<file path="config.mk">
export PLATFORM = asap7
export DESIGN_NAME = datapath_bus_arbiter
export DESIGN_NICKNAME = d
export VERILOG_FILES = /design/src/rtl/datapath_bus_arbiter_pkg.sv /design/src/rtl/datapath_bus_arbiter_rr_picker.sv /design/src/rtl/datapath_bus_arbiter.sv
export SDC_FILE = /design/constraint.sdc
export NUM_CORES = 1
export LEC_CHECK = 0
export BUFFER_PORTS_ARGS = -buffer_cell BUFx3_ASAP7_75t_R
export CAP_MARGIN = 20
export CORE_AREA = 1.5 1.5 26.5 26.7
export CORNER = TC
export DETAILED_ROUTE_END_ITERATION = 8
export DIE_AREA = 0 0 28 28.2
export SYNTH_ARGS = -nofsm -noshare
export SYNTH_HDL_FRONTEND = slang
export SYNTH_SLANG_ARGS = --single-unit
</file>
<file path="constraint.sdc">
# times in ps, capacitances in fF
create_clock -name clock -period 460 [get_ports clock]
set_input_delay 23 -clock clock [delete_from_list [all_inputs] [get_ports clock]]
set_output_delay 23 -clock clock [all_outputs]
set_load 2 [all_outputs]
</file>
<file path="src/rtl/datapath_bus_arbiter_pkg.sv">
// rtl/datapath_bus_arbiter_pkg.sv - shared constants, state type and width helper for the bus arbiter
package bus_pkg;

    localparam int MODE_FIXED = 0;
    localparam int MODE_RR    = 1;

    typedef enum logic [1:0] {
        IDLE,
        OWNED,
        LOCKED
    } arb_state_e;

    // Keeps index ports at least one bit wide for degenerate source counts.
    function automatic int idx_width(input int n);
        return (n > 1) ? $clog2(n) : 1;
    endfunction

endpackage

</file>
<file path="src/rtl/datapath_bus_arbiter_rr_picker.sv">
// rtl/datapath_bus_arbiter_rr_picker.sv - combinational requester pick, rotating upward or fixed top-down
module rr_picker
    import bus_pkg::*;
#(
    parameter int N_SRC = 22,
    parameter int IDX_W = 5
) (
    input  logic [N_SRC-1:0] req,
    input  logic [IDX_W-1:0] start,
    input  logic             rr_mode,
    output logic [N_SRC-1:0] onehot,
    output logic [IDX_W-1:0] idx,
    output logic             found
);

    int cand;

    // Rotating search walks upward from start; fixed search walks down from the top index.
    always_comb begin
        onehot = '0;
        idx    = '0;
        found  = 1'b0;
        cand   = 0;
        for (int k = 0; k < N_SRC; k++) begin
            if (rr_mode) begin
                cand = int'(start) + k;
                if (cand >= N_SRC) begin
                    cand = cand - N_SRC;
                end
            end else begin
                cand = N_SRC - 1 - k;
            end
            if (!found && req[cand]) begin
                found        = 1'b1;
                idx          = cand[IDX_W-1:0];
                onehot[cand] = 1'b1;
            end
        end
    end

endmodule

</file>
<file path="src/rtl/datapath_bus_arbiter.sv">
// rtl/datapath_bus_arbiter.sv - registered shared-bus arbiter with lock, round-robin and conflict flag
module datapath_bus_arbiter
    import bus_pkg::*;
#(
    parameter int  WIDTH = 32,
    parameter int  N_SRC = 22,
    parameter int  MODE  = MODE_FIXED,
    localparam int IDX_W = idx_width(N_SRC),
    localparam int CNT_W = $clog2(N_SRC + 1)
) (
    input  logic                   clock,
    input  logic                   clear,
    input  logic [N_SRC*WIDTH-1:0] src_data,
    input  logic [N_SRC-1:0]       src_req,
    input  logic [N_SRC-1:0]       src_lock,
    output logic [WIDTH-1:0]       bus_out,
    output logic                   bus_valid,
    output logic [N_SRC-1:0]       grant,
    output logic [IDX_W-1:0]       grant_idx,
    output logic                   conflict
);

    arb_state_e       state, state_nxt;
    logic [IDX_W-1:0] rr_ptr, rr_ptr_nxt;
    logic [N_SRC-1:0] pick_onehot, grant_nxt;
    logic [IDX_W-1:0] pick_idx, idx_nxt;
    logic             pick_found, valid_nxt;
    logic [CNT_W-1:0] req_count;

    rr_picker #(
        .N_SRC (N_SRC),
        .IDX_W (IDX_W)
    ) u_picker (
        .req     (src_req),
        .start   (rr_ptr),
        .rr_mode (MODE == MODE_RR),
        .onehot  (pick_onehot),
        .idx     (pick_idx),
        .found   (pick_found)
    );

    always_comb begin
        state_nxt  = state;
        grant_nxt  = '0;
        idx_nxt    = '0;
        valid_nxt  = 1'b0;
        rr_ptr_nxt = rr_ptr;
        // A locked owner that still requests keeps the bus and does not advance the pointer.
        if (state == LOCKED && src_req[grant_idx]) begin
            grant_nxt = grant;
            idx_nxt   = grant_idx;
            valid_nxt = 1'b1;
            state_nxt = src_lock[grant_idx] ? LOCKED : OWNED;
        end else if (pick_found) begin
            grant_nxt = pick_onehot;
            idx_nxt   = pick_idx;
            valid_nxt = 1'b1;
            state_nxt = src_lock[pick_idx] ? LOCKED : OWNED;
            if (MODE == MODE_RR) begin
                rr_ptr_nxt = (pick_idx == IDX_W'(N_SRC - 1)) ? '0 : pick_idx + 1'b1;
            end
        end else begin
            state_nxt = IDLE;
        end
    end

    always_comb begin
        req_count = '0;
        for (int k = 0; k < N_SRC; k++) begin
            req_count = req_count + CNT_W'(src_req[k]);
        end
    end

    always_ff @(posedge clock or negedge clear) begin
        if (!clear) begin
            state     <= IDLE;
            rr_ptr    <= '0;
            bus_out   <= '0;
            bus_valid <= 1'b0;
            grant     <= '0;
            grant_idx <= '0;
            conflict  <= 1'b0;
        end else begin
            state     <= state_nxt;
            rr_ptr    <= rr_ptr_nxt;
            bus_valid <= valid_nxt;
            grant     <= grant_nxt;
            grant_idx <= idx_nxt;
            conflict  <= (req_count >= CNT_W'(2));
            if (valid_nxt) begin
                bus_out <= src_data[int'(idx_nxt)*WIDTH +: WIDTH];
            end
        end
    end

endmodule
</file>
# [Word-level counts from Yosys, hierarchy flattened]
# Index checks and enable logic that the tools add are counted.
[op_classes] n_addsub=21 n_lt_le_gt_ge=3 n_eq_ne=1 n_shift=1 muxes=81 n_reduce_logical=43
[ops] cell="indexed part select 704 x 11 -> 32 bit" n=1
[ops] cell="two-way mux 5 bit" n=25
[ops] cell="adder 5 x 1 -> 5 bit" n=17
[ops] cell="two-way mux 22 bit" n=2
[ops] cell="two-way mux 1 bit" n=28
[ops] cell="logical AND 1 bit" n=22
[ops] cell="zero test 1 bit" n=21
[ops] cell="two-way mux 21 bit" n=1
[ops] cell="two-way mux 20 bit" n=1
[ops] cell="two-way mux 19 bit" n=1
[ops] cell="two-way mux 18 bit" n=1
[ops] cell="two-way mux 17 bit" n=1
[ops] cell="two-way mux 16 bit" n=1
[ops] cell="binary-select mux 1 bit (select 5 bit)" n=3
[ops] cell="two-way mux 15 bit" n=1
[ops] cell="two-way mux 14 bit" n=1
[ops] cell="two-way mux 13 bit" n=1
[ops] cell="< comparator 5 x 6 -> 1 bit (second input constant)" n=2
[ops] cell="two-way mux 12 bit" n=1
[ops] cell="two-way mux 11 bit" n=1
[ops] cell="two-way mux 10 bit" n=1
[ops] cell="two-way mux 2 bit" n=5
[ops] cell="two-way mux 9 bit" n=1
[ops] cell="two-way mux 8 bit" n=1
[ops] cell="other kinds (10)" n=10
[totals] register_bits=63 in_bits=750 out_inout_bits=61 word_cells=156

# [Logic depth before layout (Yosys ltp)]
# Gate-level depths: netlist of the first run.
[logic_depth] depth_word=69 mapped_depth=17 ltp_nobuf=11

# [By module]
# Synthesis of the first run repeated with hierarchy kept, for this count alone.
[hier_totals] hier_cells=5056 area_unflattened_um2=522.299
[by_module_without_submodules] mod="datapath_bus_arbiter" n_inst=1 cells_each=3284 area_per_inst_um2=342.878 seq_area_each_um2=23.882
[by_module_without_submodules] mod="rr_picker" n_inst=1 cells_each=1772 area_per_inst_um2=179.421 seq_area_each_um2=0.000

# [Worst setup path after synthesis of the first run]
# Ideal clock, no wire load.
[synth_timing] kind="register to register" start="register grant_idx[0]" end="register bus_out[15]" setup_time_ps=19.6 t_arrival_ps=484.9 required_ps=440.4 setup_slack_ps=-44.5 path_stages_with_launch=15 n_path_buf=3 synth_period_minus_slack_ps=504.5 path_cell_list="DFFASRHQNx1 > BUFx3 > INVx1 > AO21x1 > AO222x2 > AOI22x1 > NAND2x2 > OAI21x1 > INVx2 > NAND2x1 > BUFx2 > BUFx2 > OA33x2 > AO31x2 > OA211x2"
[synth_via] elab_chain_len=5 word_cells_on_any_way=6 classes_between="shift: 1; mux: 4; reduce/logical: 1"
[synth_rtl] item="start: declaration" line="datapath_bus_arbiter.sv:19" text="output logic [IDX_W-1:0] grant_idx,"
[synth_rtl] item="start signal: assignment" line="datapath_bus_arbiter.sv:88" text="grant_idx <= idx_nxt;"
[synth_rtl] item="binary-select mux 1 bit (select 5 bit)" line="datapath_bus_arbiter.sv:49" text="if (state == LOCKED && src_req[grant_idx]) begin"
[synth_rtl] item="two-way mux 1 bit (not written as such)" line="datapath_bus_arbiter.sv:49"
[synth_rtl] item="logical AND 1 bit" line="datapath_bus_arbiter.sv:49"
[synth_rtl] item="two-way mux 5 bit" line="datapath_bus_arbiter.sv:49"
[synth_rtl] item="indexed part select 704 x 11 -> 32 bit" line="datapath_bus_arbiter.sv:91" text="bus_out <= src_data[int'(idx_nxt)*WIDTH +: WIDTH];"
[synth_rtl] item="end signal: assignment" line="datapath_bus_arbiter.sv:91"
[synth_rtl] item="end: declaration" line="datapath_bus_arbiter.sv:16" text="output logic [WIDTH-1:0] bus_out,"
# Parallel ways exist; a longest one is shown, timed or not. The select of a mux whose other input is x is not followed.
# A chain may end at the register's enable or synchronous reset.

# [Worst setup path after layout of the first run]
[layout_timing] start="register grant_idx[0]" end="register bus_out[27]"
# Same word-level chain as after synthesis.

==> summary.md, run 1 <==
| Metric | Value |
|---|---|
| Most frequent cells in the layout | BUFx3 (918), AND2x2 (308), OA211x2 (264) |
| Max Clock Skew | just over 3 ps |
| Vias | 23263 |
| Final wirelength | 11260 um |
| Dpl cells | 2678 |
| Io pins | between 800 and 900 |
| Max Cap Viol | 0 |
| Clk buf depth | 2 |
| Failing checks | negative setup slack |
| Die Wd | 28 um |
| Hold WS | 7.181 ps |
| Top cell family by delay on the critical path | compound AO/OA/AOI/OAI gates |
| Worst Slack Setup Final | -46.75 ps |
| Largest net degree at the start of global routing | a little over 90 |
| M3 wire length | roughly 4600 um |
| Layout cell share with drive strength beyond 1 | 70.89% |
| Clk root buf | BUFx8 |
| Crit end category | flip-flop |
| WL per Instance | 4.094 um |
| Mapped Cells | 1660 |
| Vias in the first global route | between 20000 and 25000 |
| Yosys reg bits | 63 |
| Mapped Area | 189.9 um^2 |
| RSZ-0062 raised after global routing | true |
| Normalized max-slew margin | 6.323% |
| CP bufs+invs | 4 |
| Uppermost layer routed | M7 |
| Fillers | 3291 |
| Sum Neg Setup Slack | -1328 ps |
| Worst slew pin tran | 299.8 ps |
| Remaining DRCs | 0 |
| Register area share after synthesis | 12.57% |
| Total chip power | 0.001341 W |
| CP max FO | 22 |
| DR iter-0 viols | 704 |
| First-pass GRT wire length | 14990 um |
| Critical Path Stages | 13 |
| Site Rows | 92 |
| Final setup vio count | 32 |
| Number of antenna diodes | 0 |
| Final Hold Vio Count | 0 |
| PwrDens | 4679 nW/um^2 |
| Hold Crit Class | in2async |
| Total GRT Usage | 16.13% |
| RD Place Congestion | between 0.6 and 0.7 |
| Grt ovf | 0 |
| Final ANT Viol Nets | 0 |
| WP data arrival | 557 ps |
| Leak Pwr | 276.0 nW |
| Nets | 3317 |
| Final period util | 110.2% |
| Fmax achieved | between 1.5 and 2 GHz |
| Die height | 28.20 um |
| Maximum VDD drop | 1.423 mV |
| Area grow syn2layout | 50.91% |
| Required @ worst endpoint | around 510 ps |
| Initial Util | 30.65% |
| H-tree depth | 3 |
| Die ar. | 789.6 um^2 |
| Clock Pin Slew Worst Setup and Hold Paths | 20 ps |
| Clock Sinks | 63 |
| Mean Syn Cell Area | 0.1144 um^2 |
| Worst setup SP type | flip-flop |
| Final Non-Filler Cells | roughly 2800 |
| Synth unique cells | 40 |
| Crit path cell chain | BUFx6f -> BUFx12f -> OA211x2 -> OA21x2 -> OR4x1 -> AO21x2 -> BUFx3 -> BUFx6f -> OA211x2 -> AOI211x1 -> AOI21x1 -> AO221x1 -> OA211x2 |
| Num CTS Buffers | 9 |
| Final Max Tran Viols | 0 |
| M4 WL post-DR | 1984 um |
| Slowest CP cell | DFFASRHQNx1 |
| Setup WS pre-CTS | -53.06 ps |
| CTS tree | built |
| DR vias/cell | between 8 and 9 |
| Clk Latency, worst-skew pair | 56 ps |
| Max incr delay on CP | 67 ps |
| Fin crit period | between 500 and 600 ps |
| Quantity of I/O buffers inserted on ports | 810 |
| Outcome | finished, violations left |
| DRT Pass-1 Iters | 4 |
| YS warnings | 1 |
| CP most frequent cell | OA211x2 |
| Most common cell after layout, fill and taps aside | BUFx3 |
| R2R cell count | 13 |
| Core ar. | 619.7 um^2 |
| Post-DP HPWL | 8982 um |
| Routed length on M2 | 3593 um |
| Crit path kind | reg2reg |
-- where the power goes --
| group | total (W) | switching [W] | leakage (nW) | internal (W) |
|---|---|---|---|---|
| clock | 0.000158 | 0.0000763 | 3.07 | 0.0000819 |
| combinational | 0.00103 | 0.000472 | 263 | 0.000554 |
| sequential | 0.000157 | 0.00000742 | 10.3 | 0.000149 |
| total | 0.00134 | 0.000556 | 276 | 0.000785 |
-- final timing paths --
path	from	end	slack [ps]
max	grant_idx[0]	bus_out[27]	-47
min	clear	grant[19]	7
max reg2reg	grant_idx[0]	bus_out[27]	-47
min reg2reg	grant[9]	grant[9]	56
max in group asynchronous	clear	bus_out[5]	355
min in group clock	src_req[11]	grant[9]	9
-- state kept, by name, indices dropped and copies added (netlist names) --
signal and flops:
grant 22, state 2, conflict 1, bus_valid 1, bus_out 32, grant_idx 5
-- through the flow --
| step | utilization [%] | cell area (um^2) |
|---|---|---|
| final | 46.25 | 286.6 |
| after global routing | 46.25 | 286.6 |
| after CTS | 45.77 | 283.6 |
| after detailed placement | 43.82 | 271.6 |
| after global placement | 43.82 | 271.6 |
| after floorplan | - | 194.8 |
-- synthesized netlist by cell type --
library cell / n / area, um^2
BUFx2: 161 / 11.74
AND2x2: 331 / 28.96
INVx3: 1 / 0.07290
OA31x2: 2 / 0.4374
AOI21x1: 65 / 7.582
OR5x1: 6 / 0.6998
BUFx4f: 2 / 0.2333
NAND2x2: 2 / 0.2916
INVx1: 108 / 4.724
AO211x2: 4 / 0.9331
INVx2: 2 / 0.1166
AO21x1: 135 / 11.81
OR3x1: 52 / 4.549
AO221x1: 31 / 4.520
BUFx6f: 5 / 0.7290
AND5x1: 3 / 0.3499
FAx1: 6 / 1.225
OA33x2: 65 / 9.477
TIEHIx1: 1 / 0.04374
OAI21x1: 55 / 6.415
NAND2x1: 22 / 1.925
OR4x1: 8 / 0.8165
OA22x2: 1 / 0.1458
MAJx2: 2 / 0.2624
OA211x2: 264 / 30.79
AOI211x1: 98 / 17.15
NOR2x1: 12 / 1.050
NOR3x1: 2 / 0.3208
XNOR2x2: 4 / 0.6415
BUFx3: 31 / 2.712
OA21x2: 28 / 2.858
AND4x1: 7 / 0.7144
AOI22x1: 1 / 0.1458
DFFASRHQNx1: 63 / 23.88
AO222x2: 1 / 0.1750
OR2x2: 26 / 2.274
AO31x2: 31 / 7.232
AND3x1: 20 / 1.750
INVx4: 1 / 0.08748
AND4x2: 1 / 0.1166
-- worst register-to-register path: stages, from the launching register on --
cell	delay, ps
DFFASRHQNx1	67
BUFx6f	30
BUFx12f	23
OA211x2	31
OA21x2	25
OR4x1	48
AO21x2	36
BUFx3	37
BUFx6f	39
OA211x2	45
AOI211x1	20
AOI21x1	17
AO221x1	43
OA211x2	42
-- cell type report --
cell class | count | area (um^2) | area share, %
Tie cell | 63 | 2.756 | 0.9613
Inverter | 112 | 5.074 | 1.770
Sequential cell | 63 | 23.88 | 8.332
Clock inverter | 6 | 0.5249 | 0.1831
Tap cell | 184 | 5.365 | 1.872
Timing Repair Buffer | 1027 | 100.1 | 34.91
Clock buffer | 10 | 1.779 | 0.6205
Multi-Input combinational cell | 1285 | 147.2 | 51.35
-- timing repair --
action	in CTS	in global routing
endpoints found under the setup margin	32	32
setup buffers	14	11
endpoints found under the hold margin	5	6
cloned	24	6
gates resized for setup	117	32
pin swaps	31	27
hold buffers	2	1
-- kinds of logic (layout without fill, tap and decap cells) --
family,after synthesis,in the layout,synth area share (%)
AOI/OAI and AO/OA,781,781,52.47
xor gates and xnor gates,4,4,0.3377
adders and majority gates,8,8,0.7829
buffers and inverters,311,1155,10.75
DFF,63,63,12.57
other,1,63,0.02303
and+or+nand+nor,492,492,23.07
-- layer usage --
metal / vias up / track usage [%]
M7: - / 0
M6: 6 / 0
M5: 10 / 8.374
M4: 552 / 10.35
M3: 2446 / 28.56
M2: 12274 / 32.78
M1: 7975 / -
(Power assumes the default switching activity.)
==> inputs of run 2 (changes only) <==
- PLACE_DENSITY_LB_ADDON: default -> 0.1
==> summary.md, run 2 (synthesis gave the netlist of run 1 again) <==
| Metric | Value |
|---|---|
| Outcome | finished, violations left (unchanged) |
| Failing checks | negative setup slack (unchanged) |
| RD Place Congestion | 0.6368 (was 0.6443) |
| Max Cap Viol | 0 (unchanged) |
| Final Max Tran Viols | 0 (unchanged) |
| Site Rows | 92 (unchanged) |
| RSZ-0062 raised after global routing | true (unchanged) |
| Clk Latency, worst-skew pair | 56 ps (about the same) |
| WP data arrival | 554 ps (was 557 ps) |
| Total chip power | 0.001293 W (was 0.001341 W) |
| Worst slew pin tran | 167.1 ps (was 299.8 ps) |
| Maximum VDD drop | 1.570 mV (was 1.423 mV) |
| Internal power | 0.0007645 W (was 0.0007853 W) |
| Quantity of I/O buffers inserted on ports | 810 (unchanged) |
| Total GRT Usage | 15.54% (was 16.13%) |
| CTS tree | built (unchanged) |
| Clk root buf | BUFx8 (unchanged) |
| Post-DP HPWL | 9019 um (was 8982 um) |
| Nets | 3291 (was 3317) |
| Worst Slack Setup Final | -43.39 ps (was -46.75 ps) |
| Reg area | 23.88 um^2 (unchanged) |
| Io pins | 811 (unchanged) |
| CP max FO | 48 (was 22) |
| Initial Util | 30.65% (unchanged) |
| Grt ovf | 0 (unchanged) |
| Hold Crit Class | in2reg (was in2async) |
| Crit end category | flip-flop (unchanged) |
| Die Wd | 28 um (unchanged) |
| Sum Neg Setup Slack | -1056 ps (was -1328 ps) |
| Number of antenna diodes | 0 (unchanged) |
| DR iter-0 viols | 537 (was 704) |
| Max reg flops | 32 (unchanged) |
| Fillers | 3383 (was 3291) |
| Final Hold Vio Count | 0 (unchanged) |
| First-pass GRT wire length | 14530 um (was 14990 um) |
| Most common cell after layout, fill and taps aside | BUFx3 (unchanged) |
| Worst Setup SP | grant_idx[0] (unchanged) |
| Combinational fraction of design power | 74.9% (was 76.5%) |
| Hold WS | 12.20 ps (was 7.181 ps) |
| Final wirelength | 10730 um (was 11260 um) |
| Clock Sinks | 63 (unchanged) |
| Largest net degree at the start of global routing | 84 (was 92) |
| Layout cell share with drive strength beyond 1 | 70.39% (was 70.89%) |
| PwrDens | 4621 nW/um^2 (was 4679 nW/um^2) |
| Leak Pwr | 263.4 nW (was 276.0 nW) |
| Num CTS Buffers | 9 (unchanged) |
| Final period util | 109.4% (was 110.2%) |
| Multi-input gate area | 146.7 um^2 (was 147.2 um^2) |
| Switching share of power | 40.85% (was 41.43%) |
| RR Startpoint | grant_idx[0] (unchanged) |
| Vias in the first global route | 20211 (was 20436) |
| Clock Pin Slew Worst Setup and Hold Paths | 16 ps (was 20 ps) |
| Max Clock Skew | 3.524 ps (was 3.120 ps) |
| Clock Power Share | 13.1% (was 11.8%) |
| WL per Instance | 3.938 um (was 4.094 um) |
| Final setup vio count | 32 (unchanged) |
| Core ar. | 619.7 um^2 (unchanged) |
| Required @ worst endpoint | 511 ps (was 510 ps) |
| Fmax achieved | 1.987 GHz (was 1.973 GHz) |
| Clk buf depth | 2 (unchanged) |
| Remaining DRCs | 0 (unchanged) |
| DRT Pass-1 Iters | 5 (was 4) |
| Top flop regs | bus_out (32), grant (22), grant_idx (5) (unchanged) |
| Area grow syn2layout | 47.30% (was 50.91%) |
| Fin util | 45.15% (was 46.25%) |
| Sequential Power Share | 12.1% (was 11.7%) |
| Crit path kind | reg2reg (unchanged) |
| Fin crit period | 503.4 ps (was 506.7 ps) |
| Most frequent cells in the layout | BUFx3 (926), AND2x2 (313), OA211x2 (264) (was BUFx3 (918), AND2x2 (308), OA211x2 (264)) |
| Vias | 22596 (was 23263) |
| Worst setup SP type | flip-flop (unchanged) |
| Normalized max-slew margin | 47.77% (was 6.323%) |
| Setup WS pre-CTS | -49.10 ps (was -53.06 ps) |
| Hold path start | src_req[7] |
| Psw | 0.0005281 W (was 0.0005557 W) |
| Reg with most FFs | bus_out (unchanged) |
| Final ANT Viol Nets | 0 (unchanged) |
| Die ar. | 789.6 um^2 (unchanged) |
| DR vias/cell | 8.295 (was 8.459) |
| H-tree depth | 3 (unchanged) |
| Die height | 28.20 um (unchanged) |
[run 2: cell types whose count changed in the layout (fill, tap and decap cells not counted), moves of 3 or more]
cell | previous run | this run
BUFx16f | 5 | 0
AND2x2 | 308 | 313
NAND2x1 | 19 | 22
AND2x4 | 23 | 18
BUFx6f | 59 | 49
NAND2x2 | 5 | 2
BUFx12f | 25 | 14
BUFx3 | 918 | 926
[run 2: power by group through the flow]
stage / registers (W) / clock network [W] / logic (W)
2_1_floorplan: 0.000159 / 0 / 0.000610
3_3_place_gp: 0.000159 / 0 / 0.000941
3_5_place_dp: 0.000159 / 0 / 0.000942
4_1_cts: 0.000156 / 0.000171 / 0.000958
5_1_grt: 0.000157 / 0.000177 / 0.00100
6_report: 0.000156 / 0.000169 / 0.000968
[run 2: area by class of cell]
| class | count | share of cell area, % |
|---|---|---|
| tie | 63 | 0.9849 |
| timing repair buffer | 1001 | 33.43 |
| clock buffer | 13 | 0.7869 |
| multi-input combinational | 1285 | 52.43 |
| clock inverter | 3 | 0.1042 |
| tap | 184 | 1.918 |
| inverter | 112 | 1.813 |
| sequential | 63 | 8.536 |
[run 2: worst paths after layout]
kind	slack, ps	cells after the start	end
worst min register to register	57	1	grant[9]
min in group asynchronous	13	3	grant[14]
max in group asynchronous	315	4	bus_out[10]
worst max-delay path	-43	13	bus_out[30]
worst max register to register	-43	13	bus_out[30]
worst min-delay path	12	3	grant[7]
[run 2: through the flow]
step                      cells  area (um^2)
final                      2724        279.8
after global routing       2724        279.8
after CTS                  2720        278.1
after detailed placement   2695        273.2
after global placement     2695        273.2
after floorplan            1722        194.8
[run 2: repair_timing]
action / in CTS / in global routing
endpoints found under the hold margin: 40 / 9
setup buffers: 7 / 3
resized for setup: 33 / 17
hold buffers: 2 / 1
pin swaps: 8 / 1
endpoints found under the setup margin: 32 / 32
[run 2: metal layers]
layer	GRT usage (%)	up-vias	routed length, um
M3	27.75	2098	4457
M4	9.358	498	1634
M5	8.173	24	1003
M2	31.80	12032	3625
M1	-	7924	-
M6	0	20	5
M7	0	-	1
[run 2: worst max-delay path, stage by stage, from the launching register on]
cell         delay [ps]
DFFASRHQNx1          60
BUFx6f               28
BUFx6f               20
OA211x2              30
OA21x2               25
OR4x1                48
AO21x2               35
BUFx3                34
BUFx12f              30
OA211x2              52
AO211x2              25
OA211x2              34
OA22x2               27
OA31x2               26
